## config.mk

```make
export PLATFORM = ihp-sg13g2
export DESIGN_NAME = multicycle_ctrl_fsm
export DESIGN_NICKNAME = d
export VERILOG_FILES = /design/src/rtl/multicycle_ctrl_fsm.sv
export SDC_FILE = /design/constraint.sdc
export NUM_CORES = 1
export LEC_CHECK = 0
export BUFFER_PORTS_ARGS = -buffer_cell sg13g2_buf_2
export CAP_MARGIN = 5
export CORE_AREA = 17 17 80 83
export CTS_CLUSTER_SIZE = 8
export DETAILED_ROUTE_END_ITERATION = 6
export DIE_AREA = 0 0 97 100
export GPL_TIMING_DRIVEN = 1
export PLACE_DENSITY = 0.63
export SLEW_MARGIN = 20
export SYNTH_ARGS = -nofsm -noshare
export SYNTH_HDL_FRONTEND = slang
export SYNTH_SLANG_ARGS = --single-unit
```

## constraint.sdc

```tcl
create_clock -name clk -period 2.6 [get_ports clk]
set_clock_uncertainty 0.15 [all_clocks]
set_input_delay 0.13 -clock clk [delete_from_list [all_inputs] [get_ports clk]]
set_output_delay 0.13 -clock clk [all_outputs]
set_load 0.02 [all_outputs]
```

## src/rtl/multicycle_ctrl_fsm.sv

```systemverilog
`default_nettype none
// ============================================================================
// Module      : multicycle_ctrl_fsm
// Description : Main control FSM of the multi-cycle 16-bit RISC core. It
//               sequences fetch/decode/execute/memory/writeback and watches
//               the shared memory handshake with a timeout watchdog.
// Revision    : 1.0 - initial release
// ============================================================================
module multicycle_ctrl_fsm #(
    parameter int MEM_TIMEOUT = 15,
    parameter int TO_W        = 4
) (
    input  logic       clk,
    input  logic       rst,
    input  logic [3:0] opcode,
    input  logic       mem_ready,
    input  logic       reg_eq,
    output logic       mem_req,
    output logic       mem_we,
    output logic       mem_addr_sel,
    output logic       ir_we,
    output logic       pc_we,
    output logic [1:0] pc_src,
    output logic [1:0] ALUop,
    output logic       alu_src_b,
    output logic       reg_we,
    output logic       wb_sel,
    output logic       retire,
    output logic       fault,
    output logic [2:0] state_o
);

    typedef enum logic [2:0] {
        S_IDLE   = 3'd0,
        S_FETCH  = 3'd1,
        S_DECODE = 3'd2,
        S_EXEC   = 3'd3,
        S_MEM    = 3'd4,
        S_WB     = 3'd5,
        S_CTRL   = 3'd6,
        S_FAULT  = 3'd7
    } state_t;

    localparam logic [TO_W-1:0] c_TO_MAX = MEM_TIMEOUT[TO_W-1:0];
    localparam logic            c_WD_EN  = (MEM_TIMEOUT != 0);

    state_t          r_state;
    state_t          w_next;
    logic [3:0]      r_op;
    logic [TO_W-1:0] r_cnt;
    logic            w_is_lw;
    logic            w_is_sw;
    logic            w_is_ls;
    logic            w_timeout;
    logic [1:0]      w_aluop;

    assign w_is_lw   = (r_op == 4'b0000);
    assign w_is_sw   = (r_op == 4'b0001);
    assign w_is_ls   = w_is_lw | w_is_sw;
    // A late mem_ready in the last tolerated cycle still completes the access
    assign w_timeout = c_WD_EN && (r_cnt == c_TO_MAX) && !mem_ready;
    assign w_aluop   = w_is_lw ? 2'b10 : (w_is_sw ? 2'b01 : 2'b00);

    always_comb begin
        w_next = r_state;
        case (r_state)
            S_IDLE:   w_next = S_FETCH;
            S_FETCH: begin
                if (mem_ready)      w_next = S_DECODE;
                else if (w_timeout) w_next = S_FAULT;
            end
            S_DECODE: begin
                case (opcode)
                    4'b1010, 4'b1110, 4'b1111: w_next = S_FAULT;
                    4'b1011, 4'b1100, 4'b1101: w_next = S_CTRL;
                    default:                   w_next = S_EXEC;
                endcase
            end
            S_EXEC:   w_next = w_is_ls ? S_MEM : S_WB;
            S_MEM: begin
                if (mem_ready)      w_next = w_is_sw ? S_FETCH : S_WB;
                else if (w_timeout) w_next = S_FAULT;
            end
            S_WB:     w_next = S_FETCH;
            S_CTRL:   w_next = S_FETCH;
            S_FAULT:  w_next = S_FAULT;
            default:  w_next = S_FAULT;
        endcase
    end

    always_ff @(posedge clk or posedge rst) begin
        if (rst) begin
            r_state <= S_IDLE;
            r_op    <= 4'b0000;
            r_cnt   <= '0;
        end else begin
            r_state <= w_next;
            if (r_state == S_DECODE) begin
                r_op <= opcode;
            end
            // Any state change restarts the wait count for the next access
            if (w_next != r_state) begin
                r_cnt <= '0;
            end else if ((r_state == S_FETCH || r_state == S_MEM) && !mem_ready) begin
                r_cnt <= r_cnt + 1'b1;
            end
        end
    end

    always_comb begin
        mem_req      = 1'b0;
        mem_we       = 1'b0;
        mem_addr_sel = 1'b0;
        ir_we        = 1'b0;
        pc_we        = 1'b0;
        pc_src       = 2'b00;
        ALUop        = 2'b00;
        alu_src_b    = 1'b0;
        reg_we       = 1'b0;
        wb_sel       = 1'b0;
        retire       = 1'b0;
        fault        = 1'b0;
        case (r_state)
            S_FETCH: begin
                mem_req = 1'b1;
                ir_we   = mem_ready;
                pc_we   = mem_ready;
            end
            S_EXEC: begin
                ALUop     = w_aluop;
                alu_src_b = w_is_ls;
            end
            S_MEM: begin
                mem_req      = 1'b1;
                mem_addr_sel = 1'b1;
                mem_we       = w_is_sw;
                ALUop        = w_aluop;
                alu_src_b    = w_is_ls;
                retire       = mem_ready & w_is_sw;
            end
            S_WB: begin
                reg_we = 1'b1;
                wb_sel = w_is_lw;
                retire = 1'b1;
            end
            S_CTRL: begin
                retire = 1'b1;
                case (r_op)
                    4'b1011: begin pc_we = reg_eq;  pc_src = 2'b01; end
                    4'b1100: begin pc_we = ~reg_eq; pc_src = 2'b01; end
                    default: begin pc_we = 1'b1;    pc_src = 2'b10; end
                endcase
            end
            S_FAULT: fault = 1'b1;
            default: ;
        endcase
    end

    assign state_o = r_state;

endmodule
`default_nettype wire
```

# ---- After elaboration in Yosys (flattened, before gate mapping)
# Index checks and enable logic that the tools add are counted.
dict set report totals {
  reg_bits 11
  latch_bits 0
  ramBits 0
  rom_bits 0
  inputBits 8
  n_memories 0
}
dict set report classes {
  n_addsub 1
  multipliers 0
  n_div 0
  order_cmp 0
  n_eq_ne 18
  shift 0
  mux 25
  bitwise 3
  reduce_logical 14
}
# operator count
set ops {}
lappend ops {{$eq 4x4->1 const B} 9}
lappend ops {{$pmux 3 s6} 1}
lappend ops {{$eq 3x3->1 const B} 4}
lappend ops {{$mux 3} 4}
lappend ops {{$mux 1} 10}
lappend ops {{$reduce_or 3->1} 3}
lappend ops {{$mux 2} 4}
lappend ops {{$mux 4} 2}
lappend ops {{$reduce_or 2->1} 4}
lappend ops {{$eq 3x2->1 const B} 2}
lappend ops {{$pmux 1 s2} 3}
lappend ops {{$pmux 3 s2} 1}
lappend ops {{$add 4x1->4 const B} 1}
lappend ops {{$eq 4x1->1 const B} 1}
lappend ops {{$logic_not 4->1} 1}
lappend ops {{$eq 3x1->1 const B} 1}
lappend ops {{$logic_not 3->1} 1}
lappend ops {{$ne 3x3->1} 1}
lappend ops {{$logic_and 1x1->1} 2}
lappend ops {{$reduce_bool 2->1} 1}
lappend ops {{$and 1x1->1} 1}
lappend ops {{$logic_not 1->1} 1}
lappend ops {{$logic_or 1x1->1} 1}
lappend ops {{$not 1->1} 1}
lappend ops {{$or 1x1->1} 1}

# ---- Depth between registers and ports, before layout
# Gate-level depths: netlist of run 1.
dict set report depth {
  depth_word 7
  mapped_depth 7
}

# ---- Worst setup path before layout of run 1
# OpenSTA, ideal clock, no wires.
dict set report synth_path {
  path_kind {register to output}
  startpoint {register r_state[1] (netlist: state_o[1])}
  endpoint {output port ALUop[1]}
  arrival_ns 1.006
  t_required_ns 2.320
  slack_ns 1.314
  path_stages_with_launch 6
  cell_sequence {dfrbpq_1 -> buf_8 -> buf_1 -> nor2_1 -> a21oi_1 -> nor3_1}
}
dict set report synth_between {
  elab_chain_len 3
  word_cells_on_any_way 4
}
# element line_no
set synth_rtl {}
lappend synth_rtl {{from (decl)} 47} ;# state_t r_state;
lappend synth_rtl {{from (signal assigned)} 97} ;# r_state <= w_next;
lappend synth_rtl {{$eq 3x3->1 / $eq 3x2->1 (equally long branches)} 123} ;# case (r_state)
lappend synth_rtl {{$reduce_or 2->1 (no line) (*)} n/a}
lappend synth_rtl {{$mux 2 (*)} 123}
lappend synth_rtl {{to (decl)} 24} ;# output logic [1:0] ALUop,
# Mark *: on every way between the ends. The rest lies on a longest branch, timed or not.

# ---- Final worst setup path of run 1
dict set report layout_path {
  startpoint {register r_state[2] (netlist: state_o[2])}
  endpoint {output port ALUop[1]}
}
# Same word-level chain as after synthesis.

==> results of run 1 <==
-- final timing paths --
| check | slack (ps) | endpoint |
|---|---|---|
| setup / recovery | 1080 | ALUop[1] |
| hold / removal | 10 | r_op[2] |
| setup reg to reg | 1240 | r_cnt[0] |
| hold reg to reg | 190 | r_op[0] |
| max in group asynchronous | 1930 | state_o[1] |
| min in group asynchronous | 70 | r_cnt[2] |
-- registers in the layout (all words and copies together), names as in the netlist --
signal / count
state_o: 3
r_cnt: 4
r_op: 4
-- cells in the final DEF (no fill, tap or decap), types with 2 or more instances in the layout --
cell type / netlist / routed
sg13g2_buf_2: 0 / 27
sg13g2_inv_1: 6 / 7
sg13g2_a22oi_1: 2 / 2
sg13g2_nand3_1: 4 / 4
sg13g2_dfrbpq_1: 11 / 11
sg13g2_o21ai_1: 10 / 10
sg13g2_xor2_1: 3 / 3
sg13g2_nand2_1: 8 / 8
sg13g2_buf_1: 1 / 7
sg13g2_a21oi_1: 7 / 7
sg13g2_nand4_1: 3 / 3
sg13g2_nor3_1: 4 / 4
sg13g2_nor2b_1: 8 / 8
sg13g2_mux2_1: 4 / 4
sg13g2_a221oi_1: 3 / 3
sg13g2_and4_1: 3 / 3
sg13g2_nand2b_2: 2 / 2
sg13g2_nor2_1: 12 / 12
-- cell usage after synthesis, types with 2 or more instances --
cell             number  share of area (%)
sg13g2_nand4_1        3                2.1
sg13g2_nand3_1        4                2.4
sg13g2_dfrbpq_1      11                 35
sg13g2_xor2_1         3                2.9
sg13g2_buf_8          3                4.6
sg13g2_mux2_1         4                4.8
sg13g2_and4_1         3                2.9
sg13g2_a21oi_1        7                4.2
sg13g2_nand2b_2       2                1.9
sg13g2_nor3_1         4                2.4
sg13g2_inv_1          6                2.1
sg13g2_nor2_1        12                5.7
sg13g2_nor2b_1        8                4.8
sg13g2_o21ai_1       10                6.0
sg13g2_nand2_1        8                3.8
sg13g2_a221oi_1       3                2.9
sg13g2_a22oi_1        2                1.4
-- layout make-up --
type	count	share of cell area, %
Sequential cell	11	31.4
Timing Repair Buffer	32	16.6
Inverter	7	2.32
Multi-Input combinational cell	81	47.8
Clock buffer	3	1.58
Clock inverter	1	0.317
-- power by group through the flow --
stage / combinational, uW / clock (uW) / sequential [uW]
floorplan: 10.1 / 0 / 221
global placement: 15.7 / 0 / 222
detailed placement: 15.7 / 0 / 222
CTS: 16.7 / 65.2 / 218
global route: 18.5 / 73.2 / 217
finish: 16.6 / 61.9 / 218
-- routing by layer --
layer	track usage, %	vias up	part of all wire (%)
Metal5	0	-	0
Metal4	0	0	1.5
Metal3	7.44	14	43
Metal2	12.2	369	56
Metal1	-	433	-
-- metrics by stage --
stage / setup WS (ps) / power [uW] / hold WS (ps) / area (sq um) / utilization (%)
4_1_cts: 1070 / 300 / 8.38 / 1720 / 45.5
5_1_grt: 954 / 309 / 2.64 / 1720 / 45.5
3_5_place_dp: 1260 / 238 / 181 / 1670 / 44.2
3_3_place_gp: 1280 / 237 / 175 / 1670 / 44.2
6_report: 1080 / 297 / 12.8 / 1720 / 45.5
2_1_floorplan: 1310 / 231 / 103 / 1520 / -
-- logic make-up (layout without fill, tap and decap cells) --
logic type             after synthesis  count (layout)
AND/OR/NAND/NOR                     50              50
AO/OA/AOI/OAI                       24              24
buffers and inverters               12              43
flip-flops                          11              11
multiplexers                         4               4
XOR/XNOR                             3               3
-- critical path, delay by kind of cell, from the launching register on --
family	cells	cell delay, ps
DFF	1	250
buffers and inverters	3	410
AOI/OAI and AO/OA	1	80
and+or+nand+nor	3	330
==> results.toml, run 1 <==
[setup_path]
cp_cell_sequence = "buf_1 > buf_1 > nand2b_2 > nor2_1 > a21oi_1 > nor3_1 > buf_2"
critical_path.endpoint_type = "primary output"
critical_path_required_ps = 2320
slowest_delay_ps = 250
largest_driver_fanout_on_the_critical_path = 6
cp_slowest_cell = "sg13g2_dfrbpq_1"
crit_path_frequent_cell = "sg13g2_buf_1"
worst-r2r-cell-count = 7
timing.critical_path.from_type = "flip-flop"
worstPathArrival_ps = 1240
critPathLaunch = "state_o[2]"
r2r_start = "state_o[2]"
critPathKind = "reg2out"

[finish]
multiInputGateArea_sq_um = 822
register_area_sq_um = 539
area_delta_synth_final_pct = 12.7
antenna_cells = 0
num-fill-cells = 248
layoutNonFillerInstCount = 135
final_layout_size_suffix_gt1_share_pct = 24.4
num-nets-final = 144

[route]
drcViolationCount = 0
first_pass_iters = 4
total_routed_length_microns = 3100
route.layer.metal2.wl_microns = 1720
drt-vias-per-instance = 6.04
routed-wl-metal3_microns = 1330
total_length_of_routed_metal4_wires_microns = 47
detailedRoute.firstIterationViolations = 47
ant_nets = 0
total_via_count_in_the_routed_design = 816
routed_wire_length_per_instance_microns = 22.9

[timing]
setup_repair_after_global_routing_missed_its_margin = "no"
fmax_ghz = 0.659
setup-violations-final = 0
tightest_slew_ps = 241
final.period_utilization_pct = 58.4
total_negative_setup_slack_ps = 0
final.min_clock_period_ps = 1520
number_of_max_fanout_violations_in_the_final_report = 0
hold_viol = 0
timing.max_slew.rel_slack_pct = 90.4
number_of_pins_exceeding_their_max_slew_limit_in_the_final_report = 0

[power]
vdd_drop_max_mv = 1.27
pwr-share-clk_pct = 20.9
combinationalPowerShare_pct = 5.6
p_seq_share_pct = 73.5
p_switching_uw = 47.6
power_density_nw_per_um2 = 173
internal_power_uw = 249
sw_share_pct = 16.1
power_leakage_uw = 0.133

[clock_tree]
cts_sinks = 11
cts_root_buffer = "sg13g2_buf_2"
cts_resized = 0
clock_tree.buffer_depth = 2
cts_hold_buf = 1
htreeDepth = 1
number_of_buffers_inserted_by_post_cts_setup_repair = 0
worst_setup_hold_path_clk_slew_ps = 70
cts_tree = "built"
tritoncts.num_buffers = 3
clk-insertion-delay-late_ps = 170

[synth]
total_nets_after_synthesis = 112
syn-mean-instance-area_sq_um = 14.7
yosys.area_share.simple_pct = 30.1
synth.area.mux_share_pct = 4.76
synthesis.area_sq_um = 1520
post_synth_xor_area_fraction_pct = 2.86
cell_count_after_synthesis = 104
synthesis.yosys.warnings = 1
dominantRegCellSynth = "sg13g2_dfrbpq_1"
synth_compound_gate_area_share_pct = 16.2
synth_comb_area_leader = "simple AND/OR/NAND/NOR gates"
synth_seq_area_share_pct = 35.4
synthDistinctLibCells = 28
postSynthRegisterBits = 11

[worst_hold_path]
worstHoldPathType = "in2reg"
timing.hold.worst_path_depth = 3
hp-start = "opcode[2]"

[placement]
post-place-cells = 130
place.gp.congestion = 0.451
detailed_place_hpwl_microns = 2550
port_buffers = 24

[floorplanning]
std_cell_rows = 16
die_h_microns = 100
area_of_the_placeable_core_sq_um = 3770
start_util_pct = 40.4
tap-cell-count = 0
pin_count = 25
fp.dieArea_sq_um = 9700
die_w_microns = 97

[global_route]
globalRoute.totalOverflow = 0
grt_max_degree = 9
grt_pass1_wl_microns = 4950
grt_usage_pct = 4.74
antenna_found_initial = 0
grt_pass1_vias = 816

[run]
cap_viol_max_count = 0

[outcome]
status = "complete, no violations"
Power figures use the tool's default switching activity.
==> run 2, diff against run 1 <==
--- a/config.mk
+++ b/config.mk
@@ -12,7 +12,7 @@
 export DETAILED_ROUTE_END_ITERATION = 6
 export DIE_AREA = 0 0 97 100
 export GPL_TIMING_DRIVEN = 1
-export PLACE_DENSITY = 0.63
+export PLACE_DENSITY = 0.66
 export SLEW_MARGIN = 20
 export SYNTH_ARGS = -nofsm -noshare
 export SYNTH_HDL_FRONTEND = slang
==> constraint.sdc (replaced) <==
create_clock -name clk -period 1.3 [get_ports clk]
set_clock_uncertainty 0.15 [all_clocks]
set_input_delay 0.065 -clock clk [delete_from_list [all_inputs] [get_ports clk]]
set_output_delay 0.065 -clock clk [all_outputs]
set_load 0.02 [all_outputs]
==> run 2 against run 1 <==
Power is 100% higher. Critical endpoint is now r_cnt[0]. Largest cell class unchanged. Hold slack better by 110 ps. Sequential share of layout area fell by 1.7 points.
==> results.toml, run 2 (synthesis gave the netlist of run 1 again) <==
[run]
cap_viol_max_count = 0

[floorplanning]
tap-cell-count = 0
fp.dieArea_sq_um = 9700
area_of_the_placeable_core_sq_um = 3770
start_util_pct = 40.4
pin_count = 25
die_h_microns = 100
die_w_microns = 97
std_cell_rows = 16

[setup_path]
largest_driver_fanout_on_the_critical_path = 4
critical_path_required_ps = 1190
critical_path.endpoint_type = "flip-flop"
critPathKind = "in2reg"
worstPathArrival_ps = 1100
timing.critical_path.from_type = "primary input"

[finish]
num-fill-cells = 238
area_delta_synth_final_pct = 20.6
final_layout_size_suffix_gt1_share_pct = 30.3
layoutNonFillerInstCount = 142
most-common-layout-cells = "sg13g2_buf_2, sg13g2_nor2_1, sg13g2_o21ai_1"
antenna_cells = 0
layout.cells.most_common = "sg13g2_buf_2"
num-nets-final = 151
final_area_sq_um = 1840

[route]
drcViolationCount = 0
ant_nets = 0
routed_wire_length_per_instance_microns = 23.1
detailedRoute.firstIterationViolations = 70
first_pass_iters = 4
drt-vias-per-instance = 6.11
total_via_count_in_the_routed_design = 867
total_routed_length_microns = 3290

[power]
power_leakage_uw = 0.129
report.power.total_uw = 595
power_density_nw_per_um2 = 324
vdd_drop_max_mv = 2.39

[timing]
hold_viol = 0
setup-violations-final = 0
fmax_ghz = 0.824
setup_repair_after_global_routing_missed_its_margin = "no"
total_negative_setup_slack_ps = 0
timing.max_slew.rel_slack_pct = 89.8
number_of_max_fanout_violations_in_the_final_report = 0
number_of_pins_exceeding_their_max_slew_limit_in_the_final_report = 0
final.min_clock_period_ps = 1210
final.period_utilization_pct = 93.4
tightest_slew_ps = 256

[global_route]
globalRoute.totalOverflow = 0
antenna_found_initial = 0
grt_usage_pct = 5.06
grt_max_degree = 9
grt_pass1_vias = 904
grt_pass1_wl_microns = 5440

[placement]
detailed_place_hpwl_microns = 2690
port_buffers = 24
postPlaceCellArea_sq_um = 1690
place.gp.congestion = 0.471
post-place-cells = 133

[worst_hold_path]
worstHoldPathType = "in2async"

[clock_tree]
tritoncts.num_buffers = 3
worst_setup_hold_path_clk_slew_ps = 60
cts_root_buffer = "sg13g2_buf_2"
cts_tree = "built"
cts_sinks = 11
clock_tree.buffer_depth = 2
clk-insertion-delay-late_ps = 160
htreeDepth = 1

[outcome]
status = "complete, no violations"
## run 2: layer usage
layer | wire length [microns] | vias up | track usage, %
Metal3 | 1400 | 21 | 7.71
Metal4 | 101 | 0 | 0
Metal5 | 0 | - | 0
Metal2 | 1790 | 398 | 13.4
Metal1 | - | 448 | -
## run 2: worst paths after layout
path,from,to,slack (ps),cells past startpoint
max in group asynchronous,rst,r_cnt[2],700,3
setup reg to reg,state_o[0],r_cnt[3],160,6
min in group clk,r_cnt[3],r_cnt[3],200,2
hold reg to reg,r_cnt[3],r_cnt[3],200,2
setup / recovery,opcode[1],r_cnt[0],90,7
hold / removal,rst,r_cnt[0],120,2
## run 2: cell type report
class | count | area, sq um | area share (%)
clock buffer | 3 | 27.2 | 1.48
inverter | 7 | 39.9 | 2.17
timing repair buffer | 39 | 376 | 20.4
clock inverter | 1 | 5.44 | 0.296
multi-input combinational | 81 | 846 | 46.0
sequential | 11 | 544 | 29.6
## run 2: where the power goes
part	switching, uW	internal [uW]
clock network	68.5	48.4
registers	4.30	434
logic	17.4	22.1
total	90.3	504
## run 2: what timing repair did
action / in CTS / in global routing
setup buffers: 0 / 1
pin swaps: 0 / 3
endpoints found under the hold margin: 5 / 0
resized for setup: 3 / 8
hold buffers: 5 / 0
endpoints found under the setup margin: 2 / 7
## run 2: worst max-delay path, stage by stage
cell                  delay, ps
sg13g2_dlygate4sd3_1        340
sg13g2_buf_2                 90
sg13g2_and4_1               160
sg13g2_a221oi_1              90
sg13g2_a221oi_1             160
sg13g2_nand4_1              140
sg13g2_o21ai_1               60
## run 2: stage by stage
step	hold slack, ps	utilization, %	setup slack [ps]
final	122	48.7	86.0
after global routing	121	48.7	0.565
after CTS	120	48.0	20.4
after global placement	119	44.8	158
after floorplan	37.8	-	29.5
after detailed placement	125	44.8	97.1
==> run 3, diff against run 2 <==
--- a/config.mk
+++ b/config.mk
@@ -7,12 +7,14 @@
 export LEC_CHECK = 0
 export BUFFER_PORTS_ARGS = -buffer_cell sg13g2_buf_2
 export CAP_MARGIN = 5
-export CORE_AREA = 17 17 80 83
+export CELL_PAD_IN_SITES_DETAIL_PLACEMENT = 1
+export CELL_PAD_IN_SITES_GLOBAL_PLACEMENT = 2
+export CORE_MARGIN = 17
+export CORE_UTILIZATION = 30
 export CTS_CLUSTER_SIZE = 8
 export DETAILED_ROUTE_END_ITERATION = 6
-export DIE_AREA = 0 0 97 100
 export GPL_TIMING_DRIVEN = 1
-export PLACE_DENSITY = 0.66
+export PLACE_DENSITY = 0.79
 export SLEW_MARGIN = 20
 export SYNTH_ARGS = -nofsm -noshare
 export SYNTH_HDL_FRONTEND = slang
==> run 3 against run 2 <==
Final area up 0.69%. Non-clock buffer count did not move. Sequential power about the same. Global-route usage down 0.34 points. Sequential share of layout area shrank 0.50 points. Cell count is the same. Setup slack lost 9.6 ps. Clock power grew 38%.
==> results.toml, run 3 (synthesis gave the netlist of run 1 again) <==
[outcome]
status = "complete, no violations"

[setup_path]
critical_path.endpoint_type = "primary output"
r2r_start = "state_o[1]"
worstPathArrival_ps = 1010
slowest_delay_ps = 220
worst-r2r-cell-count = 6
r2r-end = "r_cnt[2]"
critPathLaunch = "r_op[1]"
critical_path_required_ps = 1090
cp_cell_sequence = "or3_1 > buf_1 > nor4_1 > buf_2"
reg2reg_setup_slack_ps = 110
largest_driver_fanout_on_the_critical_path = 5
critPathKind = "reg2out"
cp_slowest_cell = "sg13g2_dfrbpq_1"
timing.critical_path.from_type = "flip-flop"

[floorplanning]
fp.dieArea_sq_um = 11100
start_util_pct = 31.7
tap-cell-count = 0
pin_count = 25
die_w_microns = 105
std_cell_rows = 18
area_of_the_placeable_core_sq_um = 4800
die_h_microns = 105

[global_route]
grt_pass1_wl_microns = 5840
antenna_found_initial = 0
grt_max_degree = 9
grt_pass1_vias = 918
globalRoute.totalOverflow = 0
grt_usage_pct = 4.72

[route]
detailedRoute.firstIterationViolations = 86
total_via_count_in_the_routed_design = 832
drcViolationCount = 0
first_pass_iters = 2
total_routed_length_microns = 3560
routed_wire_length_per_instance_microns = 25.1
ant_nets = 0
drt-vias-per-instance = 5.86

[placement]
detailed_place_hpwl_microns = 2930
port_buffers = 24
place.gp.congestion = 0.510
post-place-ws_ps = 116

[finish]
most-common-layout-cells = "sg13g2_buf_2, sg13g2_dfrbpq_1, sg13g2_o21ai_1, sg13g2_nor2_1, sg13g2_nand2_1"
antenna_cells = 0
area_delta_synth_final_pct = 21.4
num-nets-final = 151
final_layout_size_suffix_gt1_share_pct = 30.3
layout.cells.most_common = "sg13g2_buf_2"
num-fill-cells = 364

[timing]
final.setup.worst_slack_ps = 76.4
tightest_slew_ps = 258
setup-violations-final = 0
final.min_clock_period_ps = 1220
setup_repair_after_global_routing_missed_its_margin = "yes"
total_negative_setup_slack_ps = 0
fmax_ghz = 0.817
number_of_max_fanout_violations_in_the_final_report = 0
final.period_utilization_pct = 94.1
number_of_pins_exceeding_their_max_slew_limit_in_the_final_report = 0
timing.max_slew.rel_slack_pct = 89.7
hold_viol = 0

[power]
vdd_drop_max_mv = 2.09
power_leakage_uw = 0.179
report.power.total_uw = 640
power_density_nw_per_um2 = 346

[clock_tree]
clk-insertion-delay-late_ps = 170
cts_tree = "built"
cts_sinks = 11
htreeDepth = 1
tritoncts.num_buffers = 3
number_of_buffers_inserted_by_post_cts_setup_repair = 0
worst_setup_hold_path_clk_slew_ps = 40
cts_root_buffer = "sg13g2_buf_4"
clock_tree.buffer_depth = 2

[worst_hold_path]
worstHoldPathType = "in2async"

[run]
cap_viol_max_count = 0
==> run 3: per-stage QoR <==
| stage | utilization (%) | hold WS [ps] | area (sq um) | std cells |
|---|---|---|---|---|
| 6_report | 38.5 | 11.7 | 1850 | 142 |
| 5_1_grt | 38.5 | 16.6 | 1850 | 142 |
| 3_5_place_dp | 35.4 | 131 | 1700 | 134 |
| 3_3_place_gp | 35.4 | 123 | 1700 | 134 |
| 4_1_cts | 38.1 | 4.54 | 1830 | 142 |
| 2_1_floorplan | - | 37.8 | 1520 | 104 |
==> run 3: power breakdown <==
part	switching, uW	internal (uW)
combinational	17.7	21.6
clock	73.7	87.1
sequential	4.65	435
==> run 3: routing by layer <==
metal / GRT usage [%] / wire length, microns
Metal2: 12.8 / 2050
Metal3: 6.85 / 1480
Metal4: 0 / 31
Metal5: 0 / 0
==> run 3: worst max-delay path: cells and delay by family, from the launching register on <==
kind	cells	cell delay (ps)
and+or+nand+nor	2	340
buffers and inverters	2	270
DFF	1	220
==> run 3: final cells by class <==
class	instances	area [sq um]	share of cell area, %
multi-input combinational	81	846	45.7
sequential	11	539	29.1
timing repair buffer	39	377	20.4
clock buffer	3	43.5	2.35
inverter	7	39.9	2.16
clock inverter	1	5.44	0.294
==> run 3: repair_timing <==
action / in CTS / in global routing
hold buffers: 4 / 0
endpoints found under the hold margin: 4 / 0
pin swaps: 0 / 1
setup endpoints to repair: 2 / 7
resized for setup: 3 / 6
==> run 3: how the worst max path moves through the flow <==
| stage | cells past startpoint | slack (ps) | end |
|---|---|---|---|
| 3_5_place_dp | 6 | 120 | r_cnt[2] |
| 3_3_place_gp | 6 | 150 | r_cnt[0] |
| 2_1_floorplan | 5 | 30 | r_cnt[0] |
| 5_1_grt | 4 | -10 | mem_we |
| 4_1_cts | 6 | 10 | ALUop[1] |
| 6_report | 4 | 80 | wb_sel |
